<file path="src/rtl/scanner_pkg.sv">
// scanner_pkg: scanner process codes, host FSM states, error codes
// and the legal-step helper shared by the scanner host sequencer.
package scanner_pkg;

    typedef enum logic [3:0] {
        PC_IDLE      = 4'd0,
        PC_ENV_CHECK = 4'd1,
        PC_LOAD_RET  = 4'd2,
        PC_LOAD_WFR  = 4'd3,
        PC_SETUP     = 4'd4,
        PC_ALIGN     = 4'd5,
        PC_EXPOSE    = 4'd6,
        PC_UNLOAD    = 4'd7,
        PC_ERROR     = 4'd15
    } proc_code_t;

    typedef enum logic [2:0] {
        ERR_OK    = 3'b000,
        ERR_SCAN  = 3'b001,
        ERR_TMO   = 3'b010,
        ERR_ABORT = 3'b011,
        ERR_SEQ   = 3'b100
    } err_code_t;

    typedef enum logic [2:0] {
        H_IDLE,
        H_ARM,
        H_START,
        H_WAIT_LEAVE,
        H_RUN,
        H_FAULT,
        H_DONE
    } host_state_t;

    // A scanner step is legal if it advances by one inside 1..7,
    // wraps UNLOAD back to IDLE, or reports ERROR.
    function automatic logic step_legal(
        input logic [3:0] prev,
        input logic [3:0] cur
    );
        step_legal = (cur == PC_ERROR)
            || (prev == PC_UNLOAD && cur == PC_IDLE)
            || (prev >= PC_ENV_CHECK && prev <= PC_EXPOSE
                && cur == prev + 4'd1);
    endfunction

endpackage

</file>
<file path="src/rtl/scanner_watchdog.sv">
// scanner_watchdog: per-step cycle counter; expired flags the
// cycle in which the count would reach TIMEOUT.
module scanner_watchdog
    import scanner_pkg::*;
#(
    parameter int TIMEOUT = 255
) (
    input  logic clk,
    input  logic reset_n,
    input  logic clear,
    input  logic enable,
    output logic expired
);

    localparam int W = (TIMEOUT > 1) ? $clog2(TIMEOUT + 1) : 1;

    logic [W-1:0] count;

    // Count enabled cycles since the last clear, saturating at TIMEOUT.
    always_ff @(posedge clk or negedge reset_n) begin
        if (!reset_n) begin
            count <= '0;
        end else if (clear) begin
            count <= '0;
        end else if (enable && count != W'(TIMEOUT)) begin
            count <= count + W'(1);
        end
    end

    assign expired = enable && !clear && (count == W'(TIMEOUT - 1));

endmodule

</file>
<file path="src/rtl/scanner_host_seq.sv">
// scanner_host_seq: host-side job sequencer for the wafer scanner.
// Define SCANNER_SEQ_CHECK_EN to fault on illegal scanner steps.
module scanner_host_seq
    import scanner_pkg::*;
#(
    parameter int TIMEOUT = 255,
    parameter int ILK_LEN = 2
) (
    input  logic       clk,
    input  logic       reset_n,
    input  logic       job_valid,
    output logic       job_ready,
    input  logic [7:0] job_wafers,
    input  logic       abort,
    input  logic [3:0] current_process,
    input  logic       source_status,
    input  logic       env_status,
    output logic       op_start_btn,
    output logic       interlock_sig,
    output logic       busy,
    output logic       done,
    output logic [2:0] err_code,
    output logic [7:0] wafer_cnt
);

    localparam int IW = (ILK_LEN > 1) ? $clog2(ILK_LEN) : 1;
    localparam logic [IW-1:0] ILK_LAST = IW'(ILK_LEN - 1);

    host_state_t   state;
    logic [3:0]    prev_proc;
    logic [7:0]    wafers_lat;
    logic [IW-1:0] ilk_cnt;
    logic          entered;
    logic          proc_chg;
    logic          active;
    logic          wd_en;
    logic          wd_clr;
    logic          wd_exp;
    logic          seq_bad;
    logic          unload_done;
    logic          fault_hit;
    logic [2:0]    fault_code;

    assign proc_chg = current_process != prev_proc;
    assign active   = state inside {H_ARM, H_START, H_WAIT_LEAVE, H_RUN};
    assign wd_en    = state inside {H_ARM, H_WAIT_LEAVE, H_RUN};
    assign wd_clr   = entered || proc_chg;

    assign unload_done = (state == H_RUN)
        && (prev_proc == PC_UNLOAD)
        && (current_process == PC_IDLE);

`ifdef SCANNER_SEQ_CHECK_EN
    assign seq_bad = (state == H_RUN) && proc_chg
        && !step_legal(prev_proc, current_process);
`else
    assign seq_bad = 1'b0;
`endif

    scanner_watchdog #(
        .TIMEOUT (TIMEOUT)
    ) u_wd (
        .clk     (clk),
        .reset_n (reset_n),
        .clear   (wd_clr),
        .enable  (wd_en),
        .expired (wd_exp)
    );

    // Remember last cycle's process code to detect scanner steps.
    always_ff @(posedge clk or negedge reset_n) begin
        if (!reset_n) begin
            prev_proc <= PC_IDLE;
        end else begin
            prev_proc <= current_process;
        end
    end

    // Pick the highest-priority fault among the active-state events.
    always_comb begin
        fault_hit  = active;
        fault_code = ERR_OK;
        if (abort) begin
            fault_code = ERR_ABORT;
        end else if (current_process == PC_ERROR) begin
            fault_code = ERR_SCAN;
        end else if (seq_bad) begin
            fault_code = ERR_SEQ;
        end else if (wd_exp) begin
            fault_code = ERR_TMO;
        end else begin
            fault_hit = 1'b0;
        end
    end

    // Host FSM; every output is set together with the state it belongs to.
    always_ff @(posedge clk or negedge reset_n) begin
        if (!reset_n) begin
            state         <= H_IDLE;
            job_ready     <= 1'b0;
            busy          <= 1'b0;
            op_start_btn  <= 1'b0;
            interlock_sig <= 1'b0;
            done          <= 1'b0;
            err_code      <= ERR_OK;
            wafer_cnt     <= 8'd0;
            wafers_lat    <= 8'd0;
            ilk_cnt       <= '0;
            entered       <= 1'b0;
        end else begin
            op_start_btn <= 1'b0;
            done         <= 1'b0;
            entered      <= 1'b0;
            if (fault_hit) begin
                state         <= H_FAULT;
                entered       <= 1'b1;
                ilk_cnt       <= '0;
                err_code      <= fault_code;
                interlock_sig <= (fault_code != ERR_SCAN);
            end else begin
                unique case (state)
                    H_IDLE: begin
                        job_ready <= 1'b1;
                        if (job_valid && job_ready) begin
                            wafers_lat <= job_wafers;
                            wafer_cnt  <= 8'd0;
                            err_code   <= ERR_OK;
                            job_ready  <= 1'b0;
                            busy       <= 1'b1;
                            entered    <= 1'b1;
                            if (job_wafers == 8'd0) begin
                                state <= H_DONE;
                                done  <= 1'b1;
                            end else begin
                                state <= H_ARM;
                            end
                        end
                    end
                    H_ARM: begin
                        if (source_status && env_status
                            && current_process == PC_IDLE) begin
                            state        <= H_START;
                            op_start_btn <= 1'b1;
                            entered      <= 1'b1;
                        end
                    end
                    H_START: begin
                        state   <= H_WAIT_LEAVE;
                        entered <= 1'b1;
                    end
                    H_WAIT_LEAVE: begin
                        if (current_process != PC_IDLE) begin
                            state   <= H_RUN;
                            entered <= 1'b1;
                        end
                    end
                    H_RUN: begin
                        if (unload_done) begin
                            wafer_cnt <= wafer_cnt + 8'd1;
                            entered   <= 1'b1;
                            if (wafer_cnt + 8'd1 == wafers_lat) begin
                                state <= H_DONE;
                                done  <= 1'b1;
                            end else begin
                                state <= H_ARM;
                            end
                        end
                    end
                    H_FAULT: begin
                        if (ilk_cnt == ILK_LAST) begin
                            interlock_sig <= 1'b0;
                            state         <= H_DONE;
                            done          <= 1'b1;
                            entered       <= 1'b1;
                        end else begin
                            ilk_cnt <= ilk_cnt + IW'(1);
                        end
                    end
                    H_DONE: begin
                        state     <= H_IDLE;
                        job_ready <= 1'b1;
                        busy      <= 1'b0;
                        entered   <= 1'b1;
                    end
                    default: begin
                        state <= H_IDLE;
                    end
                endcase
            end
        end
    end

endmodule

</file>
<file path="config.mk">
export PLATFORM = ihp-sg13g2
export DESIGN_NAME = scanner_host_seq
export DESIGN_NICKNAME = d
export VERILOG_FILES = /design/src/rtl/scanner_pkg.sv /design/src/rtl/scanner_watchdog.sv /design/src/rtl/scanner_host_seq.sv
export SDC_FILE = /design/constraint.sdc
export NUM_CORES = 1
export LEC_CHECK = 0
export BUFFER_PORTS_ARGS = -buffer_cell sg13g2_buf_1
export CORE_AREA = 20 20 141 144
export DETAILED_ROUTE_END_ITERATION = 10
export DIE_AREA = 0 0 161 164
export GPL_ROUTABILITY_DRIVEN = 0
export PLACE_DENSITY = 0.44
export RECOVER_POWER = 100
export SLEW_MARGIN = 10
export SYNTH_ARGS = -nofsm -noshare
export SYNTH_HDL_FRONTEND = slang
export SYNTH_SLANG_ARGS = --single-unit
</file>
<file path="constraint.sdc">
create_clock -name clk -period 2.2 [get_ports clk]
set_input_delay 0.22 -clock clk [delete_from_list [all_inputs] [get_ports clk]]
set_output_delay 0.22 -clock clk [all_outputs]
set_load 0.005 [all_outputs]
</file>
==> results.md, run 1 <==
Clock network:
- TritonCTS built the clock tree.
- The clock passes through at most 2 buffers.
- The number of buffers added to fix hold violations after cts is 0.
- Clock latency on the worst-skew pair, taken at its later pin, is 0.23 ns.
- The clock root buffer is buf_4.
- The maximum level of the CTS H-tree is 3.
- Post-CTS timing repair inserted 0 buffers for setup.
- The clock transition time at the flip-flop clock pins of the worst setup and hold paths is approximately 0.040 ns.
- The count of cells resized by post-cts repair is 0.
- The clock net in this run drives a total of 40 sinks.
- The number of buffers created by CTS is 9.

Hold path:
- The hold path startpoint is current_process[3].
- The kind of path behind the tightest hold check is input port to flop.
- Counting instances, the worst hold path has a depth of 1.
- The path with the worst hold slack has its endpoint at prev_proc[3]$_DFF_PN0_.

Die:
- The starting density of the core is 29.2%.
- The floorplan has 32 rows.
- The placeable core region is around 0.015 sq mm.
- During I/O placement, the number of pins put on the boundary was 34.
- In this run the horizontal extent of the chip is 161 um.
- The height of the die is between 150 and 200 um.
- The number of tap cells inserted is 0.
- The floorplan die area is 0.0264 sq mm.

STA:
- For this run, the top clock speed supported by timing is around 570 MHz.
- Setup violations remaining at the end of the flow were counted as 0.
- Setup repair after global routing left no endpoint under its margin.
- The clock period minus worst slack is between 1.5 and 2 ns.
- The count of pins over their slew limit was 0.
- Headroom to the max-slew limit came out at 78.3%.
- The post-route clock period utilization is 79.9%.
- The number of max-fanout violations in the final report is 0.
- Setup total negative slack on the finished layout was measured at 0 ns.
- The worst-margin pin slew is around 0.54 ns.
- The setup clock skew after layout is 0.00559 ns.
- The count of final hold-check violations is 0.

Drt:
- The routed layout has between 2000 and 2500 vias.
- Dividing the detail-routed via count by the number of cells gives ~6.6.
- After detailed routing, the average wire length per cell comes to around 28 um.
- The detailed router finished its first iteration with 90 violations.
- The number of search-and-repair iterations in the first detailed-routing pass is 4.
- The remaining routing DRC violations is 0.
- The final layout contains routed wiring with a total length of between 8 and 9 mm.
- Once detail routing completed, the nets flagged for antenna violations numbered 0.

Final layout:
- The number of antenna cells inserted is 0.
- The sequential cell area is roughly 0.0020 sq mm.
- The area of the multi-input gates is approximately 0.0021 sq mm.
- The library cell used most frequently in the layout, excluding fill and tap cells, is buf_1.
- In the layout the commonest cells are 51 x buf_1, 40 x dfrbpq_1, 18 x nand2_1, 18 x nor2_1, 18 x a21oi_1.
- The finished cells cover 0.00459 sq mm.
- The final core utilization is between 30% and 40%.
- At the end of the flow, the number of nets in the layout was roughly 330.
- The share of post-route cells with drive strength above 1 is under 10%.
- The signed area change from the synthesized netlist to the final layout is 7.79%.
- The number of fill cells in the layout is 991.

Worst setup path:
- Of all nets on the critical path, the largest fanout is 8.
- The worst setup path is launched from a flop.
- At the worst endpoint, the required time is roughly 2.3 ns.
- The reg-to-reg endpoint is wafer_cnt[6]$_DFFE_PN0P_.
- The startpoint identified for the worst register-to-register timing path is u_wd.count[3]$_DFFE_PN0P_.
- The endpoint kind of the worst setup timing path is a flop.
- The path type of the worst setup path is flop to flop.
- Across all register-to-register paths, the minimum setup slack is ~0.44 ns.
- For the worst setup path, the data arrival time is approximately 1.8 ns.
- For the worst flop-to-flop path, the logic depth is 7.

Synth:
- The cell area that synthesis handed to floorplanning was ~0.0043 sq mm.
- The share of the synthesized area in the top cell type is between 40% and 50%.
- After synthesis the netlist holds a flip-flop and latch count of 40.
- Of the synthesized area, sequential elements account for between 40% and 50%.
- The biggest area contributor in the post-synthesis netlist is dfrbpq_1.
- The net count after synthesis is 277.
- Counting every instance in the synthesized netlist gives around 260.
- The number of distinct standard cells referenced by the synthesized netlist is 35.
- The warning count from the yosys run is 1.
- A synthesized cell averages about 16 sq um.
- By area the synthesized netlist is led by dfrbpq_1 46%, mux2_1 4.3%, a21oi_1 3.8%.

Power:
- The worst ir drop on vdd is ~3.1 mV.
- Overall power consumption after layout is estimated at 2.47 mW.
- For this design the static power due to leakage is ~630 nW.
- The total power per unit cell area is 538 mW/mm^2.

Global route:
- The via count of the first global-routing pass is around 2100.
- The residual overflow from global routing is 0.
- Global routing used 4.64% of the available tracks.
- The initial antenna violation count is 0.
- The maximum number of pins on one net before global-route repair is 9.
- The first-pass GRT wire length is approximately 14 mm.

Placed design:
- Port buffering added 32 buffers.
- The post-place instance area is approximately 0.0045 sq mm.
- The HPWL after detailed placement is around 6.6 mm.

Flow run:
- Max-cap violations in this run came to 0.

Run status:
- The run finished with clean final reports.
==> cell families (layout without fill, tap and decap cells) <==
family / after synthesis / count (layout) / share of synthesized area [%]
other: 1 / 1 / 0.170
DFF: 40 / 40 / 46.0
buffers and inverters: 24 / 72 / 5.20
muxes: 11 / 11 / 4.73
AOI/OAI and AO/OA: 52 / 52 / 12.3
xor gates and xnor gates: 15 / 15 / 5.11
and+or+nand+nor: 116 / 116 / 26.4
==> per-layer routing <==
metal | global-route usage [%] | wire length [um] | part of all wire (%) | up-vias
Metal1 | - | - | - | 1057
Metal4 | 0 | 87 | 1.0 | 0
Metal3 | 7.82 | 4090 | 47 | 26
Metal2 | 11.1 | 4470 | 52 | 936
Metal5 | 0 | 0 | 0 | -
==> final cells by class <==
type,instances,share of cell area [%]
clock buffer,9,2.84
inverter,12,1.42
multi-input combinational,194,44.8
sequential,40,42.7
tie,1,0.158
timing repair buffer,51,8.06
==> report_power, final <==
group	switching, mW	total [mW]	internal (mW)
logic	0.452	0.796	0.344
registers	0.0988	1.35	1.26
clock network	0.168	0.319	0.150
==> registers in the layout, summed over array words and instances, names as in the netlist <==
name and cells:
err_code 2, entered 1, done 1, u_wd.count 8
job_ready 1, prev_proc 4, state 3, ilk_cnt 1
wafers_lat 8, wafer_cnt 8, interlock_sig 1, busy 1
op_start_btn 1
==> critical path, stage by stage, from the launching register on <==
cell and delay, ns:
dfrbpq_1 0.23, and4_1 0.23, nand4_1 0.22, nor4_1 0.23, a21o_1 0.27, buf_1 0.22
or3_1 0.14, a22oi_1 0.07
==> synth_stat cells, drive strengths merged <==
cell     n
nand3b   3
a221oi   2
inv     12
nand3   10
a22oi    6
and4     2
nor2b    4
xor2     6
nand4   11
a21oi   18
buf     12
nand2b   5
mux2    11
or3      2
and3     5
and2     8
xnor2    9
nor4    14
dfrbpq  40
nor2    18
or4      4
nand2   18
nor3     5
o21ai   17
a21o     9
or2      7
tielo    1
==> worst max path at each step <==
stage	cells after the start	slack, ns	end	start
after floorplan	8	0.88	err_code[1]$_DFFE_PN0P_	u_wd.count[3]$_DFFE_PN0P_
after global placement	7	0.40	wafer_cnt[2]$_DFFE_PN0P_	current_process[0]
after detailed placement	7	0.36	wafer_cnt[2]$_DFFE_PN0P_	current_process[0]
after CTS	7	0.54	wafer_cnt[6]$_DFFE_PN0P_	u_wd.count[3]$_DFFE_PN0P_
after global routing	7	0.30	state[2]$_DFFE_PN0P_	u_wd.count[3]$_DFFE_PN0P_
final	7	0.44	wafer_cnt[6]$_DFFE_PN0P_	u_wd.count[3]$_DFFE_PN0P_
==> per-stage QoR <==
stage | std cells | hold slack [ns] | setup WS, ns
finish | 307 | 0.131 | 0.442
global route | 307 | 0.104 | 0.295
CTS | 307 | 0.112 | 0.544
detailed placement | 298 | 0.287 | 0.359
global placement | 298 | 0.295 | 0.403
floorplan | 259 | 0.252 | 0.875
(Power assumes the default switching activity.)
==> run 2: changes to the inputs <==
Settings changed: ABC_AREA from default to 1, CORE_AREA 20 20 141 144 to 20 20 136 139, DIE_AREA 0 0 161 164 to 0 0 156 159, PLACE_DENSITY 0.44 to 0.45.
Clock period 2.2 ns to 1.8 ns, I/O delays scaled along.
==> results.md, run 2 <==
STA:
- The setup clock skew after layout is between 0.006 and 0.007 ns.
- The final total negative setup slack is 0 ns.
- The headroom to the max-slew limit is between 80% and 90%.
- The count of final hold-check violations came to 0.
- Dividing the final minimum period by the clock period gives just under 90%.
- The clock period minus worst slack is around 1.6 ns.
- The number of max-fanout violations in the final report was 0.
- Timing would allow up to 633 MHz.
- Setup violations remaining at the end of the flow were counted as 0.
- The slack of the critical path is ~0.22 ns.
- Setup repair after global routing left no endpoint under its margin.
- The worst-margin pin slew is ~0.28 ns.
- The count of pins over their slew limit is 0.

Synth:
- For this run, the number of Yosys warnings is 1.
- The most common flop cell mapped by yosys is dfrbpq_1.
- The synthesized-area fraction occupied by xor and xnor cells is ~2.2%.
- After synthesis, the netlist uses 29 different library cells.
- The flop and latch count out of synthesis is 40.
- The synthesized netlist devotes 9.63% of its cell area to compound gates.
- The share of synthesized area spent on multiplexers is under 10%.
- The sequential share of the synthesized area is 49.8%.
- The basic-gate share of the synthesized area counting and, or, nand and nor cells is 30.7%.
- The net count after synthesis is about 290.
- After synthesis, the largest area contributor takes up between 40% and 50% of total cell area.
- The largest family of logic cells by synthesized area is simple AND/OR/NAND/NOR gates.
- The most frequent cell after synthesis is nand2_1.
- The synthesized instance count is between 200 and 300.
- The commonest cells after synthesis are 58 x nand2_1, 40 x dfrbpq_1, 34 x inv_1, 21 x nand3_1, 20 x o21ai_1.
- In the post-synthesis netlist, the biggest area contributors are dfrbpq_1 50%, nand2_1 11%, nand3_1 4.8%.
- The synthesized area divided by synthesized cell count is about 15 sq um.
- The mapped netlist covers ~0.004 sq mm.
- The biggest area contributor in the post-synthesis netlist is dfrbpq_1.

Final layout:
- The number of nets in the final layout is about 340.
- Of the cells placed in the final design, the portion with a size suffix greater than 1 is ~5%.
- Leaving out fill and tap cells, the most frequent cells in the layout are 59 x nand2_1, 44 x buf_1, 40 x dfrbpq_1.
- The number of fill cells in the layout is between 900 and 1000.
- Leaving out fill and tap cells, the most frequent cell in the layout is nand2_1.
- The largest registers in the layout are u_wd.count x8, wafer_cnt x8, wafers_lat x8.
- Relative to the synthesized area, the layout overhead comes to 9.91%.
- The number of antenna diodes in the final layout is 0.

Worst setup path:
- In this design, the stage delay of the slowest critical-path cell is ~0.22 ns.
- Among cell families on the critical path, the largest total delay comes from simple AND/OR/NAND/NOR gates.
- The launch point of the worst path is state[1]$_DFFE_PN0P_.
- The worst setup path is captured at a flop.
- The number of buffers and inverters on the critical path is 2.
- Of all nets on the critical path, the largest fanout is 8.
- The data required time of the critical path is approximately 1.9 ns.
- The critical path goes through nor2_1, nand2_1, o21ai_1, nand2_1, nor4_1, nand2_1, nand3_1, inv_1, nand3_1, buf_2, nand2_1, o21ai_1.
- On the critical path, the stage with the largest delay is an instance of dfrbpq_1.
- The startpoint identified for the worst register-to-register timing path is state[1]$_DFFE_PN0P_.
- STA puts the critical path data arrival time at 1.68 ns.
- STA classifies the critical path startpoint as a flop.
- The critical path in this run is classified as flop to flop.
- Counting stages on the worst path, the most repeated cell is nand2_1.

Drt:
- The number of nets with antenna violations after routing is 0.
- After detailed routing, the total wire length is between 7 and 8 mm.
- For this block, the initial DRC count from the detailed router was 75.
- After detailed routing, the average wire length per cell comes to roughly 24 um.
- The ratio of routed vias to standard cells is 5.79.
- Detailed routing placed a total of between 3 and 4 mm of wire on Metal3.
- After detailed routing, the number of remaining DRC violations is 0.
- In the final routing, the length of wire on Metal2 measures ~4.1 mm.
- The number of search-and-repair iterations in the first detailed-routing pass is 4.
- For this block, the via count after detailed routing is 1858.
- Summed over all nets, wire length on Metal4 after detailed routing comes to a little over 70 um.

Hold path:
- The hold path startpoint is current_process[1].
- The tightest min-delay check is of the input port to flop type.

Die:
- The placeable core region is 0.0131 sq mm.
- From bottom edge to top edge, the die measures approximately 160 um.
- The number of placed I/O pins is 34.
- The initial utilization of the core area, before any placement, comes to between 30% and 40%.
- The initialized floorplan defines 30 standard-cell rows.
- The number of tap cells inserted is 0.
- The die covers approximately 0.025 sq mm.
- The horizontal die dimension is around 160 um.

Run status:
- The run finished with clean final reports.

Clock network:
- The clock tree from TritonCTS is done.
- The count of cells resized by post-cts repair is 0.
- The clock root buffer is buf_4.
- The number of clock sinks is 40.
- The maximum count of clock buffers along a single path is 2.
- CTS built an H-tree with a depth of 3.
- After clock tree synthesis, the setup repair step added 0 buffers.
- For the worst-skew pair, the clock arrives at the later sink with an insertion delay of ~0.23 ns.
- The number of buffers added to fix hold violations after cts is 0.
- Counting the buffers created by CTS gives 9.
- Clock-pin slew was measured on the worst setup and hold paths at approximately 0.050 ns.

Global route:
- The first-pass GRT wire length is 12.0 mm.
- Entering global routing, the biggest net connects 9 pins.
- The residual overflow from global routing is 0.
- The global router's overall resource usage is under 10%.
- The initial antenna violation count is 0.
- The via count of the first global-routing pass is just under 2000.

Placed design:
- The minimum setup slack after placement is ~0.25 ns.
- Summed over all nets, the half-perimeter wirelength after detailed placement is between 6 and 7 mm.
- The count of buffers added on input and output ports is 32.

Power:
- Summed over all cells, the static leakage comes to 556 nW.
- IR analysis of the VDD net gives a maximum drop of between 8 and 9 mV.
- The total power per unit cell area is about 640 mW/mm^2.

Flow run:
- The max-cap check violation count is 0.
## run 2: cell count changes after synthesis, sizes merged, moves of 7 or more
cell,before,now
buf,12,4
inv,12,35
mux2,11,3
nand2,18,62
nand3,10,21
nor4,14,5
or2,7,0
## run 2: area by class of cell
cell class | count | area (sq um) | area share (%)
clock buffers | 9 | 131 | 3.02
inverters | 35 | 192 | 4.45
multi-input cells | 191 | 1710 | 39.5
flip-flops and latches | 40 | 1960 | 45.3
tie cells | 1 | 7.26 | 0.168
repair buffers | 45 | 328 | 7.59
## run 2: per-stage QoR
stage | cell area [sq um] | util, % | hold slack [ns] | cells | power (mW)
after floorplan | 3940 | - | 0.212 | 271 | 2.19
after global placement | 4220 | 32.2 | 0.295 | 312 | 2.43
after detailed placement | 4220 | 32.2 | 0.288 | 312 | 2.43
after CTS | 4350 | 33.2 | 0.0789 | 321 | 2.81
after global routing | 4330 | 33.0 | 0.0645 | 321 | 2.96
final | 4330 | 33.0 | 0.0885 | 321 | 2.78
## run 2: worst register-to-register path: cells and delay by family, from the launching register on
kind | cells | stage delay [ns]
and+or+nand+nor | 8 | 0.87
AOI/OAI and AO/OA | 2 | 0.16
DFF | 1 | 0.22
buffers and inverters | 2 | 0.19
## run 2: report_power, final
part,internal (mW),switching (mW)
clock,0.183,0.201
sequential,1.52,0.0922
combinational,0.305,0.475
## run 2: path summary, 6_finish.rpt
check                                             to  slack (ns)  cells past startpoint
max reg2reg                 wafer_cnt[0]$_DFFE_PN0P_        0.22                     12
max                         wafer_cnt[0]$_DFFE_PN0P_        0.22                     12
max in group asynchronous   wafer_cnt[0]$_DFFE_PN0P_        0.92                      3
min reg2reg                u_wd.count[1]$_DFFE_PN0P_        0.30                      2
min                           prev_proc[1]$_DFF_PN0_        0.09                      1
min in group asynchronous       state[0]$_DFFE_PN0P_        0.30                      1
## run 2: metal layers
metal   up-vias  part of all wire (%)  track usage (%)
Metal5        -                     0                0
Metal4        0                  0.95                0
Metal3       25                    45             7.33
Metal2      812                    54             10.2
Metal1     1021                     -                -
## run 2: cell families (layout without fill, tap and decap cells)
group	count (synthesis)	after routing
buf+inv	39	89
flops	40	40
xor+xnor	6	6
simple gates	143	143
mux	3	3
other cells	1	1
compound gates	39	39
==> run 3: changes to the inputs <==
Settings changed: MAX_ROUTING_LAYER from default to Metal4.
==> results.md, run 3 (same netlist as run 2, synthesis figures left out) <==
Power:
- The overall power after layout is 2.77 mW.
- Dividing total power by cell area gives a power density of between 600 and 700 mW/mm^2.
- Summed over all cells, the static leakage comes to around 560 nW.
- The worst ir drop on vdd is 8.93 mV.

Global route:
- The via count of the first global-routing pass was approximately 2000.
- The most crowded layer after global routing is Metal2.
- The first global-routing pass estimated between 10 and 15 mm of wire.
- The initial antenna violation count is 0.
- The maximum number of pins on one net before global-route repair is 9.
- In the global route stage, overall resource usage came out at around 6%.
- For this run, global-route usage on Metal2 was measured as 10.3%.
- The global-route Metal4 utilization is 0%.
- The residual overflow from global routing is 0.
- Global routing used ~7.3% of the available Metal3 tracks.

Die:
- The row count is 30.
- The height of the die is 159 um.
- The horizontal die dimension is 156 um.
- Once the floorplan was initialized, standard cells occupied 30.0% of the core.
- The floorplan step defined a core boundary enclosing approximately 0.013 sq mm.
- For this floorplan the total number of well-tap instances is 0.
- The floorplan die area is 0.0248 sq mm.
- The number of placed I/O pins is 34.

STA:
- After layout, the minimum clock period comes to about 1.6 ns.
- The worst hold margin is 0.0881 ns.
- Clock skew on the completed layout was measured at about 0.007 ns.
- Setup repair after global routing left no endpoint under its margin.
- The final total negative setup slack is 0 ns.
- In this run the tightest slew margin relative to its limit is approximately nine tenths.
- The number of max-fanout violations in the final report came to 0.
- The count of pins over their slew limit was 0.
- Timing would allow up to roughly 630 MHz.
- The count of final hold-check violations is 0.
- Setup violations remaining at the end of the flow were counted as 0.
- The post-route clock period utilization is roughly 88%.
- The worst-margin pin slew is about 0.28 ns.

Worst setup path:
- The delay of the slowest cell on the worst path is between 0.2 and 0.25 ns.
- Traced cell by cell, the critical path runs through nor2_1, nand2_1, o21ai_1, nand2_1, nor4_1, nand2_1, nand3_1, inv_1, nand3_1, buf_2, nand2_1, o21ai_1.
- Tracing the worst setup path back leads to its startpoint at state[1]$_DFFE_PN0P_.
- The library cell contributing the largest single delay on the critical path is dfrbpq_1.
- The depth of the most critical reg-to-reg path is 12.
- The most numerous cell type found on the critical path is nand2_1.
- The reg-to-reg endpoint is wafer_cnt[0]$_DFFE_PN0P_.
- The minimum setup slack among reg-to-reg paths is roughly 0.22 ns.
- The maximum fanout along the worst path is 8.
- The startpoint of the worst-slack reg-to-reg timing path is state[1]$_DFFE_PN0P_.
- The critical path ends at wafer_cnt[0]$_DFFE_PN0P_.
- The data required time of the critical path is 1.90 ns.
- The endpoint kind of the worst setup timing path is a flop.
- STA classifies the critical path startpoint as a flop.
- Data arrives at the worst endpoint at 1.68 ns.
- The worst setup path is of the flop to flop kind.

Clock network:
- The longest clock path from root to sink contains 2 buffers.
- The number of clock buffers added by TritonCTS is 9.
- For this design, the CTS-stage hold fixing added 0 buffers.
- Buffers added to address setup during post-CTS repair amount to 0.
- TritonCTS built the clock tree.
- The count of cells resized by post-cts repair is 0.
- The insertion delay to the later sink of the worst-skew pair is between 0.2 and 0.25 ns.
- The clock root buffer is buf_4.
- For this design, the sink count on the clock tree is 40.
- The maximum level of the CTS H-tree is 3.
- The clock transition time at the flip-flop clock pins of the worst setup and hold paths is about 0.04 ns.

Placed design:
- The HPWL after detailed placement is around 6 mm.
- The count of buffers added on input and output ports is 32.
- After detailed placement, the total cell area comes to between 0.004 and 0.005 sq mm.

Final layout:
- In the layout the commonest cells are 59 x nand2_1, 44 x buf_1, 40 x dfrbpq_1.
- The final layout contains ~340 nets.
- The post-route standard cell area excluding fillers is 0.00433 sq mm.
- Of the cells placed in the final design, the portion with a size suffix greater than 1 is around 5%.
- The sequential cell area is around 0.0020 sq mm.
- The largest registers in the layout are u_wd.count x8, wafer_cnt x8, wafers_lat x8.
- 0 antenna diodes ended up in the layout.
- From synthesis to final layout, the design area changed by 9.91%.
- Leaving out fill and tap cells, the most frequent cell in the layout is nand2_1.
- The number of fill cells in the layout is around 910.
- Summing all multi-input logic gate instances after layout gives 0.00171 sq mm.

Drt:
- The number of nets with antenna violations after routing is 0.
- The number of search-and-repair iterations in the first detailed-routing pass is 4.
- The overall via count from detail_route is about 1900.
- The ratio of routed vias to standard cells is 5.81.
- The detailed-route wire length per cell is about 24 um.
- For this block, the routed nets add up to 7.58 mm of wire.
- The remaining routing DRC violations is 0.
- The detailed router finished its first iteration with 78 violations.

Flow run:
- The max-cap check violation count is 0.

Hold path:
- The kind of path behind the tightest hold check is input port to flop.

Run status:
- The run finished with clean final reports.
==> run 3: layout make-up <==
type | instances | area share (%)
clock buffers | 9 | 3.02
inverters | 35 | 4.45
multi-input cells | 191 | 39.5
flip-flops and latches | 40 | 45.3
tie cells | 1 | 0.168
repair buffers | 45 | 7.59
==> run 3: how the worst min path moves through the flow <==
stage,startpoint,to,slack [ns],cells after the start
after floorplan,current_process[0],prev_proc[0]$_DFF_PN0_,0.21,0
after global placement,u_wd.count[7]$_DFFE_PN0P_,u_wd.count[7]$_DFFE_PN0P_,0.29,2
after detailed placement,err_code[1]$_DFFE_PN0P_,err_code[1]$_DFFE_PN0P_,0.29,2
after CTS,current_process[1],prev_proc[1]$_DFF_PN0_,0.08,1
after global routing,current_process[1],prev_proc[1]$_DFF_PN0_,0.06,1
final,current_process[1],prev_proc[1]$_DFF_PN0_,0.09,1
==> run 3: worst max-delay path: cells and delay by family (launching register included) <==
| kind | cells | cell delay, ns |
|---|---|---|
| buffers and inverters | 2 | 0.19 |
| AOI/OAI and AO/OA | 2 | 0.16 |
| DFF | 1 | 0.22 |
| and+or+nand+nor | 8 | 0.86 |
==> run 3: power by group <==
part	total [mW]	internal, mW	switching [mW]
Clock	0.383	0.183	0.200
Combinational	0.781	0.305	0.476
Sequential	1.61	1.52	0.0915
==> run 3: per-stage QoR <==
| step | utilization, % | setup slack [ns] | instances |
|---|---|---|---|
| 2_1_floorplan | - | 0.515 | 271 |
| 6_report | 33.0 | 0.220 | 321 |
| 4_1_cts | 33.2 | 0.234 | 321 |
| 3_5_place_dp | 32.2 | 0.251 | 312 |
| 5_1_grt | 33.0 | 0.0223 | 321 |
| 3_3_place_gp | 32.2 | 0.253 | 312 |
==> run 3: metal layers <==
layer	share of wire (%)	vias up	routed length, um
Metal5	0	-	0
Metal2	54	822	4080
Metal3	45	24	3420
Metal1	-	1020	-
Metal4	1.0	0	78
